### src/rtl/fifo_wcheck_arb_pkg.sv
// Shared types for fifo_wcheck_arb: FSM state encoding and the check-timeout counter width.
package fifo_wcheck_arb_pkg;

  typedef enum logic [2:0] {
    IDLE       = 3'd0,
    CHECK      = 3'd1,
    CHECK_WAIT = 3'd2,
    WRITE      = 3'd3,
    DONE       = 3'd4
  } state_t;

  localparam int TMO_CNT_WIDTH = 16;

  function automatic logic [TMO_CNT_WIDTH-1:0] tmo_last(input int timeout_cyc);
    return TMO_CNT_WIDTH'(timeout_cyc - 1);
  endfunction

endpackage

### src/rtl/fifo_rr_arbiter.sv
// Combinational round-robin grant: first set request at or after rr_ptr, wrapping.
module fifo_rr_arbiter #(
  parameter int NUM_REQ   = 4,
  parameter int IDX_WIDTH = 2
) (
  input  logic [NUM_REQ-1:0]   req,
  input  logic [IDX_WIDTH-1:0] rr_ptr,
  output logic [IDX_WIDTH-1:0] grant_idx,
  output logic                 grant_any
);

  logic [IDX_WIDTH-1:0] cand_idx [NUM_REQ];
  logic [NUM_REQ-1:0]   cand_req;

  // Rotate the request vector so position 0 is the current round-robin head.
  for (genvar gi = 0; gi < NUM_REQ; gi++) begin : g_rot
    assign cand_idx[gi] = IDX_WIDTH'((int'(rr_ptr) + gi) % NUM_REQ);
    assign cand_req[gi] = req[cand_idx[gi]];
  end

  always_comb begin
    grant_idx = '0;
    grant_any = 1'b0;
    for (int k = NUM_REQ - 1; k >= 0; k--) begin
      if (cand_req[k]) begin
        grant_idx = cand_idx[k];
        grant_any = 1'b1;
      end
    end
  end

endmodule

### src/rtl/fifo_wcheck_arb.sv
// Round-robin write-side controller for the checked FIFO with duplicate dropping.
// Optional statistics counters are built when FIFO_WCHECK_ARB_STATS_EN is defined.
module fifo_wcheck_arb
  import fifo_wcheck_arb_pkg::*;
#(
  parameter int DATA_WIDTH  = 32,
  parameter int NUM_REQ     = 4,
  parameter int IDX_WIDTH   = 2,
  parameter int TIMEOUT_CYC = 64,
  parameter int CNT_WIDTH   = 16
) (
  input  logic                          clk,
  input  logic                          rst,
  input  logic [NUM_REQ-1:0]            req,
  input  logic [NUM_REQ*DATA_WIDTH-1:0] req_dat,
  output logic [NUM_REQ-1:0]            ack,
  output logic                          ack_dup,
  output logic                          busy,
  output logic                          timeout_err,
  output logic                          ff_wren,
  output logic [DATA_WIDTH-1:0]         ff_wdat,
  input  logic                          ff_full,
  input  logic                          ff_empty,
  output logic                          ff_check_req,
  output logic [DATA_WIDTH-1:0]         ff_check_dat,
  input  logic                          ff_check_res,
  input  logic                          ff_check_vld,
  output logic [CNT_WIDTH-1:0]          stat_wr_cnt,
  output logic [CNT_WIDTH-1:0]          stat_dup_cnt
);

  state_t                   state_reg;
  logic [IDX_WIDTH-1:0]     rr_ptr_reg;
  logic [IDX_WIDTH-1:0]     idx_reg;
  logic [DATA_WIDTH-1:0]    data_reg;
  logic                     dup_reg;
  logic                     timeout_err_reg;
  logic [TMO_CNT_WIDTH-1:0] tmo_cnt_reg;

  logic [IDX_WIDTH-1:0]     grant_idx;
  logic                     grant_any;
  logic [DATA_WIDTH-1:0]    req_word [NUM_REQ];

  for (genvar gi = 0; gi < NUM_REQ; gi++) begin : g_word
    assign req_word[gi] = req_dat[gi*DATA_WIDTH +: DATA_WIDTH];
  end

  fifo_rr_arbiter #(
    .NUM_REQ   (NUM_REQ),
    .IDX_WIDTH (IDX_WIDTH)
  ) u_arb (
    .req       (req),
    .rr_ptr    (rr_ptr_reg),
    .grant_idx (grant_idx),
    .grant_any (grant_any)
  );

  always_ff @(posedge clk or posedge rst) begin
    if (rst) begin
      state_reg       <= IDLE;
      rr_ptr_reg      <= '0;
      idx_reg         <= '0;
      data_reg        <= '0;
      dup_reg         <= 1'b0;
      timeout_err_reg <= 1'b0;
      tmo_cnt_reg     <= '0;
    end else begin
      timeout_err_reg <= 1'b0;
      case (state_reg)
        IDLE: begin
          if (grant_any) begin
            idx_reg   <= grant_idx;
            data_reg  <= req_word[grant_idx];
            dup_reg   <= 1'b0;
            state_reg <= ff_empty ? WRITE : CHECK;
          end
        end
        CHECK: begin
          tmo_cnt_reg <= '0;
          state_reg   <= CHECK_WAIT;
        end
        CHECK_WAIT: begin
          if (ff_check_vld) begin
            dup_reg   <= ff_check_res;
            state_reg <= ff_check_res ? DONE : WRITE;
          end else if (tmo_cnt_reg == tmo_last(TIMEOUT_CYC)) begin
            // No answer from the FIFO: treat as a miss and write anyway.
            timeout_err_reg <= 1'b1;
            state_reg       <= WRITE;
          end else begin
            tmo_cnt_reg <= tmo_cnt_reg + TMO_CNT_WIDTH'(1);
          end
        end
        WRITE: begin
          if (!ff_full) state_reg <= DONE;
        end
        DONE: begin
          rr_ptr_reg <= (idx_reg == IDX_WIDTH'(NUM_REQ - 1)) ? '0 : idx_reg + IDX_WIDTH'(1);
          state_reg  <= IDLE;
        end
        default: state_reg <= IDLE;
      endcase
    end
  end

  for (genvar gi = 0; gi < NUM_REQ; gi++) begin : g_ack
    assign ack[gi] = (state_reg == DONE) && (idx_reg == IDX_WIDTH'(gi));
  end

  assign ack_dup      = (state_reg == DONE) && dup_reg;
  assign busy         = (state_reg != IDLE);
  assign timeout_err  = timeout_err_reg;
  // Write enable must see the live full flag so a stalled write fires the cycle full drops.
  assign ff_wren      = (state_reg == WRITE) && !ff_full;
  assign ff_wdat      = data_reg;
  assign ff_check_req = (state_reg == CHECK);
  assign ff_check_dat = data_reg;

`ifdef FIFO_WCHECK_ARB_STATS_EN
  logic [CNT_WIDTH-1:0] wr_cnt_reg;
  logic [CNT_WIDTH-1:0] dup_cnt_reg;

  always_ff @(posedge clk or posedge rst) begin
    if (rst) begin
      wr_cnt_reg  <= '0;
      dup_cnt_reg <= '0;
    end else begin
      if (ff_wren && !(&wr_cnt_reg))
        wr_cnt_reg <= wr_cnt_reg + CNT_WIDTH'(1);
      if (ack_dup && !(&dup_cnt_reg))
        dup_cnt_reg <= dup_cnt_reg + CNT_WIDTH'(1);
    end
  end

  assign stat_wr_cnt  = wr_cnt_reg;
  assign stat_dup_cnt = dup_cnt_reg;
`else
  assign stat_wr_cnt  = '0;
  assign stat_dup_cnt = '0;
`endif

endmodule

### config.mk
export PLATFORM = ihp-sg13g2
export DESIGN_NAME = fifo_wcheck_arb
export DESIGN_NICKNAME = d
export VERILOG_FILES = /design/src/rtl/fifo_wcheck_arb_pkg.sv /design/src/rtl/fifo_rr_arbiter.sv /design/src/rtl/fifo_wcheck_arb.sv
export SDC_FILE = /design/constraint.sdc
export NUM_CORES = 1
export LEC_CHECK = 0
export BUFFER_PORTS_ARGS = -buffer_cell sg13g2_buf_4
export CAP_MARGIN = 25
export CORE_UTILIZATION = 45
export DETAILED_ROUTE_END_ITERATION = 8
export HOLD_SLACK_MARGIN = 0.12
export MAX_ROUTING_LAYER = Metal4
export PLACE_DENSITY = 0.75
export SYNTH_ARGS = -nofsm -noshare
export SYNTH_HDL_FRONTEND = slang
export SYNTH_SLANG_ARGS = --single-unit
### constraint.sdc
create_clock -name clk -period 1.4 [get_ports clk]
set_input_delay 0.14 -clock clk [delete_from_list [all_inputs] [get_ports clk]]
set_output_delay 0.14 -clock clk [all_outputs]
set_load 0.05 [all_outputs]
==> flow_summary.ini, run 1 <==
[timing]
fanout_violations = 1
whs_ps = 123
final.setup.tns_ps = 0
timing.final.setup_violations = 0
final.period_utilization_pct = 93.2
rsz0062_at_grt = true
relSlewSlack_pct = 90.9
fmaxAchievable_mhz = 766
finalHoldViolCount = 0
fin_skew_ps = 4.98
finalMaxSlewViolations = 0
fin_crit_ps = 1310
worst_pin_slew_ps = 229

[detailed_routing]
route.detailed.drc = 0
drt.antenna.violating_nets = 0
finalWirelength_um = 26800
wirelength_metal2_um = 13300
vias = 5397
metal4RoutedLength_um = 1810
wl_metal3_um = 11700
post_drt_via_cell_ratio = 6.10
route.detailed.wl_per_inst_um = 30.3
detailedRoute.firstPassIterationCount = 5
detailedRoute.firstIterationViolations = 326

[clock_network]
worstSkewPairLatency_ps = 330
clock_sinks = 57
tritoncts.num_buffers = 17
cts_tree = built
clk_root_buffer_cell = sg13g2_buf_4
register_clock_pin_slew_on_the_reported_worst_setup_and_hold_paths_ps = 40
ctsHtreeMaxLevel = 4
cts_max_path_buffers = 2

[grt]
grt_antenna_before_repair = 0
grt_max_degree = 17
number_of_global_route_vias_before_repair = 5606
grt_first_pass_wirelength_um = 39900
grt_usage_pct = 17.2
overall_overflow_remaining_after_global_route = 0

[cells_and_area]
post_route_cells_drive_above_1_share_pct = 32.3
n_fill_cell = 805
fin_util_pct = 71.1
final_cells = 885
area_delta_synth_final_pct = 54.1
final_cell_mix = sg13g2_buf_4 (215), sg13g2_o21ai_1 (85), sg13g2_dlygate4sd3_1 (72)
insertedDiodeCount = 0
post-route-cell-area_um2 = 12700
largest_reg_flops = 32
layout.cells.most_common = sg13g2_buf_4
finalNetCount = 1018

[yosys]
ys.warnings.count = 1
synth_cells = 582
synth.lib_cells_used.distinct = 38
avgSynthCellArea_um2 = 14.1
synth_sequential_area_ratio_pct = 33.9
synth.cell_area_um2 = 8230
ys_ff_latch = 57

[power]
leakagePower_nw = 454
p_per_area_nw_per_um2 = 821
worst_ir_drop_vdd_uv = 9260

[floorplanning]
die_area_um2 = 29000
tapCellCount = 0
start_util_pct = 46.1
design.core.area_um2 = 17800
die_x_um = 170
row_count = 35
die_h_um = 170
ioPinCount = 243

[worst_setup_path]
critPathArrivalTime_ps = 1520
worstSetupPathType = register to register
setup.worst_path.start_class = register
timing.critical_path.to_type = register
worst-path-max-fanout = 8
crit_required_ps = 1610

[status]
violations = max-fanout violations
outcome = finished with violations

[placed_design]
dp_hpwl_um = 20000
placed_area_um2 = 11000
numPlacedInstances = 788
numPortBuffers = 210
place.gp.congestion = 0.791

[hold_path]
hold_class = input port to register

[flow_run]
count_of_max_cap_constraint_violations = 0
==> what timing repair did <==
action                                  CTS  global route
hold buffers                             70             2
hold endpoints to repair                 29             2
setup buffers                             0             1
resized for setup                         1            20
pin swaps                                 0             8
endpoints found under the setup margin    4            25
==> cell families (layout without fill, tap and decap cells) <==
family,Yosys count,in the layout,synth area share [%]
buf+inv,136,408,17.0
mux,1,1,0.220
xor+xnor,2,2,0.353
simple gates,216,216,27.1
other cells,1,32,0.0882
compound gates,169,169,21.3
flops,57,57,33.9
==> Yosys cell counts, drive strengths merged <==
cell type,number,area (µm²)
a21oi,40,368
nor2b,28,261
nand2,19,138
xor2,1,14.5
inv,11,59.9
or3,33,423
and3,1,12.7
or4,3,43.5
dfrbpq,57,2790
a221oi,32,464
nand3,71,644
nor4,7,142
tielo,1,7.26
nand3b,12,152
nor3,6,61.7
buf,125,1340
mux2,1,18.1
nand4,5,54.4
or2,6,56.2
o21ai,85,771
xnor2,1,14.5
and4,2,29.0
nand2b,9,92.5
nor2,14,116
a21o,11,140
a22oi,1,10.8
==> report_power, final <==
| part | switching [mW] | total [mW] | internal (mW) |
|---|---|---|---|
| combinational | 3.34 | 5.61 | 2.27 |
| sequential | 0.389 | 3.41 | 3.03 |
| clock | 0.508 | 1.38 | 0.874 |
==> per-stage QoR <==
stage	setup slack, ps	power (mW)
floorplan	52.9	7.11
global placement	104	8.62
detailed placement	46.4	8.72
CTS	21.4	10.2
global route	-4.11	10.9
finish	94.7	10.4
==> layer usage <==
layer	share of wire [%]	global-route usage, %	vias up
Metal2	50	30.5	2502
Metal4	6.7	1.64	0
Metal3	44	18.8	249
Metal1	-	-	2646
Metal5	0	-	-
==> final cells by class <==
class | instances | area, µm² | share of cell area (%)
Inverter | 11 | 59.9 | 0.472
Clock inverter | 7 | 38.1 | 0.301
Timing Repair Buffer | 373 | 5090 | 40.2
Sequential cell | 57 | 2800 | 22.1
Tie cell | 32 | 232 | 1.83
Multi-Input combinational cell | 388 | 4070 | 32.1
Clock buffer | 17 | 392 | 3.09
==> path summary, 6_finish.rpt <==
| kind | start | to | slack (ps) | cells past startpoint |
|---|---|---|---|---|
| worst max-delay path | rr_ptr_reg[0] | ff_check_dat[11] | 90 | 7 |
| worst min-delay path | req_dat[7] | ff_check_dat[7] | 120 | 4 |
| worst max register to register | rr_ptr_reg[0] | ff_check_dat[11] | 90 | 7 |
| worst min register to register | dup_reg | dup_reg | 290 | 2 |
| max in group asynchronous | rst | ff_check_dat[29] | 820 | 4 |
| min in group asynchronous | rst | tmo_cnt_reg[7] | 190 | 2 |
==> critical path: stages (launching register included) <==
cell and delay, ps:
sg13g2_dfrbpq_2 210, sg13g2_nand2b_1 100, sg13g2_and4_2 270, sg13g2_buf_8 120, sg13g2_buf_4 110, sg13g2_o21ai_1 60
sg13g2_a221oi_1 190, sg13g2_nand3b_1 130
Power figures use the tool's default switching activity.
==> inputs of run 2 (changes only) <==
--- a/config.mk
+++ b/config.mk
@@ -12,6 +12,7 @@
 export HOLD_SLACK_MARGIN = 0.12
 export MAX_ROUTING_LAYER = Metal4
 export PLACE_DENSITY = 0.75
+export RECOVER_POWER = 100
 export SYNTH_ARGS = -nofsm -noshare
 export SYNTH_HDL_FRONTEND = slang
 export SYNTH_SLANG_ARGS = --single-unit
==> constraint.sdc (replaced) <==
create_clock -name clk -period 1.4 [get_ports clk]
set_input_delay 0.35 -clock clk [delete_from_list [all_inputs] [get_ports clk]]
set_output_delay 0.35 -clock clk [all_outputs]
set_load 0.05 [all_outputs]
==> run 2 against run 1 <==
Effect of this change:
- the flow still finishes with violations (max-fanout violations)
- core utilization shrank 3.5 points
- worst hold slack gained 100 ps
- register-to-register slack is essentially flat
- via count shrank 7.3%
- combinational power grew 4%
- clock-buffer cell count is the same
- sequential cell count is the same
- largest power group unchanged
- maximum frequency shrank 2.8%
- power grew 1.7%
- sequential power is essentially flat
- worst setup slack lost 38 ps
==> flow_summary.ini, run 2 (same netlist as run 1, synthesis figures left out) <==
[clock_network]
worstSkewPairLatency_ps = 330
clk_root_buffer_cell = sg13g2_buf_4
cts_max_path_buffers = 2
tritoncts.num_buffers = 17
cts_tree = built
ctsHtreeMaxLevel = 4
register_clock_pin_slew_on_the_reported_worst_setup_and_hold_paths_ps = 30
cts_hold_repair.buffers = 0
clock_sinks = 57

[worst_setup_path]
reg2reg_depth = 8
timing.critical_path.from = state_reg[1]
crit_chain = buf_2, nor2b_2, nand2_2, nor2_2, buf_8
cp-endpoint = ff_wren
cp_slowest_cell = sg13g2_dfrbpq_2
timing.critical_path.to_type = output pin
crit-reg2reg-launch = state_reg[1]
critPathArrivalTime_ps = 990
count_of_cell_instances_traversed_by_the_critical_path = 5
setup.worst_path.start_class = register
critical_path.max_stage_delay_ps = 200
cp_num_buf_inv = 2
worstReg2RegEnd = ff_check_dat[29]
critical_path.top_delay_family = simple AND/OR/NAND/NOR gates
crit_required_ps = 1050
worstSetupPathType = register to output pin
ff2ff_setup_slack_ps = 90
worst-path-max-fanout = 3

[floorplanning]
row_count = 35
die_area_um2 = 29000
design.core.area_um2 = 17800
die_h_um = 170
start_util_pct = 46.1
tapCellCount = 0
die_x_um = 170
ioPinCount = 243

[timing]
worst_pin_slew_ps = 247
whs_ps = 228
fanout_violations = 1
fin_skew_ps = 4.54
relSlewSlack_pct = 90.1
final.period_utilization_pct = 95.9
finalHoldViolCount = 0
rsz0062_at_grt = true
fmaxAchievable_mhz = 745
fin_crit_ps = 1340
timing.final.setup_violations = 0
finalMaxSlewViolations = 0

[cells_and_area]
finalNetCount = 975
multiInputGateArea_um2 = 4070
post-route-cell-area_um2 = 12000
layout.area.seq_um2 = 2800
insertedDiodeCount = 0
layout.cells.most_common = sg13g2_buf_4
area_delta_synth_final_pct = 46.4
largest_reg_flops = 32
n_fill_cell = 870
post_route_cells_drive_above_1_share_pct = 37.4
final_cell_mix = sg13g2_buf_4 (220), sg13g2_o21ai_1 (85), sg13g2_nand3_1 (71)

[detailed_routing]
route.top_layer_used = Metal4
metal4RoutedLength_um = 763
vias = 5005
wirelength_metal2_um = 12300
route.detailed.wl_per_inst_um = 29.0
route.detailed.drc = 0
post_drt_via_cell_ratio = 5.94
finalWirelength_um = 24400
wl_metal3_um = 11400
drt.antenna.violating_nets = 0
detailedRoute.firstPassIterationCount = 4
detailedRoute.firstIterationViolations = 263

[grt]
number_of_global_route_vias_before_repair = 5310
grt_first_pass_wirelength_um = 36700
grt_max_degree = 17
grt_antenna_before_repair = 0
overall_overflow_remaining_after_global_route = 0
grt_usage_pct = 15.6

[flow_run]
count_of_max_cap_constraint_violations = 0

[status]
violations = max-fanout violations
outcome = finished with violations

[placed_design]
place.gp.congestion = 0.797
numPortBuffers = 210
placed_area_um2 = 11400
dp_hpwl_um = 20400

[hold_path]
worst_hold_startpoint = ff_check_res
hold_class = input port to register

[power]
totalPowerFinal_mw = 10.6
worst_ir_drop_vdd_uv = 23000
leakagePower_nw = 477
p_per_area_nw_per_um2 = 879
==> run 2: changes by cell type in the layout (fill, tap and decap cells not counted), moves of 5 or more <==
cell | previous run | this run
sg13g2_dlygate4sd3_1 | 72 | 0
sg13g2_buf_8 | 25 | 42
sg13g2_buf_2 | 18 | 23
sg13g2_buf_4 | 215 | 220
==> run 2: cell type report <==
class | instances | area share [%]
Sequential cell | 57 | 23.2
Clock buffer | 17 | 3.25
Inverter | 11 | 0.497
Tie cell | 32 | 1.93
Multi-Input combinational cell | 388 | 33.8
Timing Repair Buffer | 330 | 37.0
Clock inverter | 7 | 0.316
==> run 2: metal layers <==
metal / GRT usage, % / vias up
Metal1: - / 2558
Metal2: 26.9 / 2316
Metal3: 18.9 / 131
Metal4: 0.0157 / 0
Metal5: - / -
==> run 2: worst min path at each step <==
stage,endpoint,slack [ps],cells past startpoint
floorplan,dup_reg,270,2
global placement,dup_reg,280,2
detailed placement,dup_reg,290,2
CTS,dup_reg,200,3
global route,state_reg[0],190,3
finish,dup_reg,230,3
==> run 2: tightest hold or removal path: stages <==
cell            delay, ps
sg13g2_buf_4           60
sg13g2_inv_1           40
sg13g2_o21ai_1         60
==> run 2: metrics by stage <==
step	setup TNS, ps	setup slack [ps]	cells	util, %
detailed placement	-1660	-117	805	64.0
global route	-126	-29.0	842	67.5
CTS	-22.8	-22.8	831	67.0
floorplan	0	47.0	613	-
global placement	-1000	-80.7	805	64.0
finish	0	56.9	842	67.5
==> run 2: where the power goes <==
| part | internal [mW] | switching [mW] |
|---|---|---|
| sequential | 3.03 | 0.369 |
| combinational | 2.47 | 3.34 |
| clock | 0.873 | 0.501 |
| total | 6.38 | 4.21 |
==> run 2: repair_timing <==
action	4_1_cts	5_1_grt
setup buffers	2	11
setup endpoints to repair	6	21
resized for setup	15	4
pin swaps	3	5
==> inputs of run 3 (changes only) <==
--- a/config.mk
+++ b/config.mk
@@ -5,9 +5,10 @@
 export SDC_FILE = /design/constraint.sdc
 export NUM_CORES = 1
 export LEC_CHECK = 0
+export ABC_AREA = 1
 export BUFFER_PORTS_ARGS = -buffer_cell sg13g2_buf_4
 export CAP_MARGIN = 25
-export CORE_UTILIZATION = 45
+export CORE_UTILIZATION = 44
 export DETAILED_ROUTE_END_ITERATION = 8
 export HOLD_SLACK_MARGIN = 0.12
 export MAX_ROUTING_LAYER = Metal4
==> run 3 against run 2 <==
Effect of this change:
- the run ends with max-fanout violations, negative setup slack unresolved
- non-clock buffer count shrank 25
- worst hold slack lost 12 ps
- die area shrank 1.9%
- maximum frequency shrank 5.4%
- combinational power grew 44%
- register-to-register slack lost 110 ps
- sequential power grew 2%
- critical endpoint is now ff_check_dat[15]
- largest cell class unchanged
- highest routed layer unchanged
==> flow_summary.ini, run 3 <==
[floorplanning]
ioPinCount = 243
die_area_um2 = 28400
tapCellCount = 0
start_util_pct = 45.9
row_count = 34
design.core.area_um2 = 17100
die_x_um = 169
die_h_um = 169

[detailed_routing]
finalWirelength_um = 23100
detailedRoute.firstIterationViolations = 291
detailedRoute.firstPassIterationCount = 4
drt.antenna.violating_nets = 0
route.detailed.wl_per_inst_um = 26.0
post_drt_via_cell_ratio = 5.24
vias = 4666
route.detailed.drc = 0

[timing]
worst_pin_slew_ps = 249
finalHoldViolCount = 0
fmaxAchievable_mhz = 705
finalWorstSetupSlack_ps = -19.3
relSlewSlack_pct = 90.1
finalMaxSlewViolations = 0
fin_crit_ps = 1420
fin_skew_ps = 5.08
final.period_utilization_pct = 101
timing.final.setup_violations = 6
fanout_violations = 1
rsz0062_at_grt = true

[cells_and_area]
layout.area.seq_um2 = 2800
insertedDiodeCount = 0
finalNetCount = 1023
layout.cells.most_common = sg13g2_buf_4
area_delta_synth_final_pct = 49.7
multiInputGateArea_um2 = 3850
post_route_cells_drive_above_1_share_pct = 31.0
largest_reg_flops = 32
n_fill_cell = 874
fin_util_pct = 68.8
final_cell_mix = sg13g2_buf_4 (144), sg13g2_nand3_1 (115), sg13g2_buf_1 (111)

[power]
totalPowerFinal_mw = 13.2
share_seq_of_total_power_pct = 26.2
netSwitchingPower_mw = 5.56
worst_ir_drop_vdd_uv = 15600
power.share.clock_pct = 10.4
p_per_area_nw_per_um2 = 1120
leakagePower_nw = 436
power.share.switching_pct = 42.1
internal-power_mw = 7.66
pwr-share-comb_pct = 63.4

[flow_run]
count_of_max_cap_constraint_violations = 0

[status]
violations = max-fanout violations, negative setup slack
outcome = finished with violations

[yosys]
synth_top_cell_by_area = sg13g2_dfrbpq_1
synth_cells = 624
synth.cell_area_um2 = 7850
yosys.cell_count.top_type = sg13g2_nand3_1
synth_sequential_area_ratio_pct = 35.6
yosys-top-cells-area = sg13g2_dfrbpq_1 (36%), sg13g2_nand3_1 (13%), sg13g2_nand2b_1 (9.9%)
ys_ff_latch = 57
avgSynthCellArea_um2 = 12.6
synth.lib_cells_used.distinct = 32
ys.warnings.count = 1
synth_common_cells = sg13g2_nand3_1 (115), sg13g2_nand2_1 (95), sg13g2_nand2b_1 (86)
dominantRegCellSynth = sg13g2_dfrbpq_1
synth_top_cell_area_share_pct = 35.6

[worst_setup_path]
worst-path-max-fanout = 8
setup.worst_path.start_class = register
crit_chain = xnor2_1, nand2_2, nand2_2, nand2_2, nand3_1, nand2_2, buf_8, buf_8, buf_16, nand2b_1, nand3_1, nand2_2, nand2_1, nand2_1
worstSetupPathType = register to register
critPathArrivalTime_ps = 1630
path_common_cell = sg13g2_nand2_2
crit_required_ps = 1610
cp_slowest_cell = sg13g2_dfrbpq_1
timing.critical_path.from = rr_ptr_reg[1]
critical_path.max_stage_delay_ps = 260
crit-reg2reg-launch = rr_ptr_reg[1]
timing.critical_path.to_type = register

[clock_network]
worstSkewPairLatency_ps = 330
clock_sinks = 57
ctsHtreeMaxLevel = 4
register_clock_pin_slew_on_the_reported_worst_setup_and_hold_paths_ps = 30
cts_max_path_buffers = 2
cts_tree = built
clk_root_buffer_cell = sg13g2_buf_4
tritoncts.num_buffers = 17

[hold_path]
worst_hold_startpoint = ff_full
hold_class = input port to register

[grt]
number_of_global_route_vias_before_repair = 4984
overall_overflow_remaining_after_global_route = 0
grt_first_pass_wirelength_um = 34600
grt_antenna_before_repair = 0
grt_usage_pct = 15.0
grt_max_degree = 17

[placed_design]
dp_worst_setup_slack_ps = -175
place.gp.congestion = 0.812
numPortBuffers = 210
dp_hpwl_um = 19100
==> run 3: metrics by stage <==
stage	cell area (µm²)	setup TNS, ps	hold slack, ps	std cells
detailed placement	11100	-3460	300	850
floorplan	8080	0	281	655
global placement	11100	-1620	297	850
global route	11800	-4110	215	890
finish	11800	-55.4	216	890
CTS	11600	-149	208	876
==> run 3: final cells by class <==
class	instances	share of cell area, %
multi-input cells	420	32.8
clock inverters	7	0.324
inverters	52	2.73
clock buffers	17	3.33
tie cells	32	1.98
flip-flops and latches	57	23.8
repair buffers	305	35.1
==> run 3: repair_timing <==
action,CTS,global route
pin swaps,0,51
resized for setup,9,68
setup buffers,2,14
cloned,0,0
setup endpoints to repair,12,41
hold buffers,0,0
==> run 3: worst max-delay path: cells and delay by family (launching register included) <==
family / cells / cell delay [ps]
xor gates and xnor gates: 1 / 170
buffers and inverters: 3 / 260
DFF: 1 / 260
and+or+nand+nor: 10 / 600
==> run 3: power groups by stage <==
stage                     combinational (mW)  sequential, mW  clock, mW
after floorplan                         4.48            4.07          0
after global placement                  7.45            3.49          0
after detailed placement                7.60            3.51          0
after CTS                               7.66            3.50       1.39
after global routing                    8.95            3.52       1.47
final                                   8.38            3.47       1.37
==> run 3: routing by layer <==
metal	global-route usage [%]	vias to the layer above	wire length, µm
Metal5	-	-	0
Metal4	0	0	327
Metal3	17.6	65	10400
Metal2	26.6	2149	12300
Metal1	-	2452	-
==> run 3: kinds of logic after synthesis <==
group	count (synthesis)	synth area share, %
buffers and inverters	146	16.4
other	1	0.0924
AOI/OAI and AO/OA	18	2.29
xor gates and xnor gates	2	0.370
and+or+nand+nor	400	45.3
DFF	57	35.6
==> run 3: final timing paths <==
| kind | endpoint | slack (ps) | cells past startpoint |
|---|---|---|---|
| worst max-delay path | ff_check_dat[15] | -20 | 14 |
| worst min-delay path | state_reg[0] | 220 | 3 |
| worst max register to register | ff_check_dat[15] | -20 | 14 |
| worst min register to register | ff_check_dat[22] | 310 | 2 |
| max in group asynchronous | ff_check_dat[4] | 350 | 4 |
| min in group asynchronous | tmo_cnt_reg[4] | 500 | 2 |
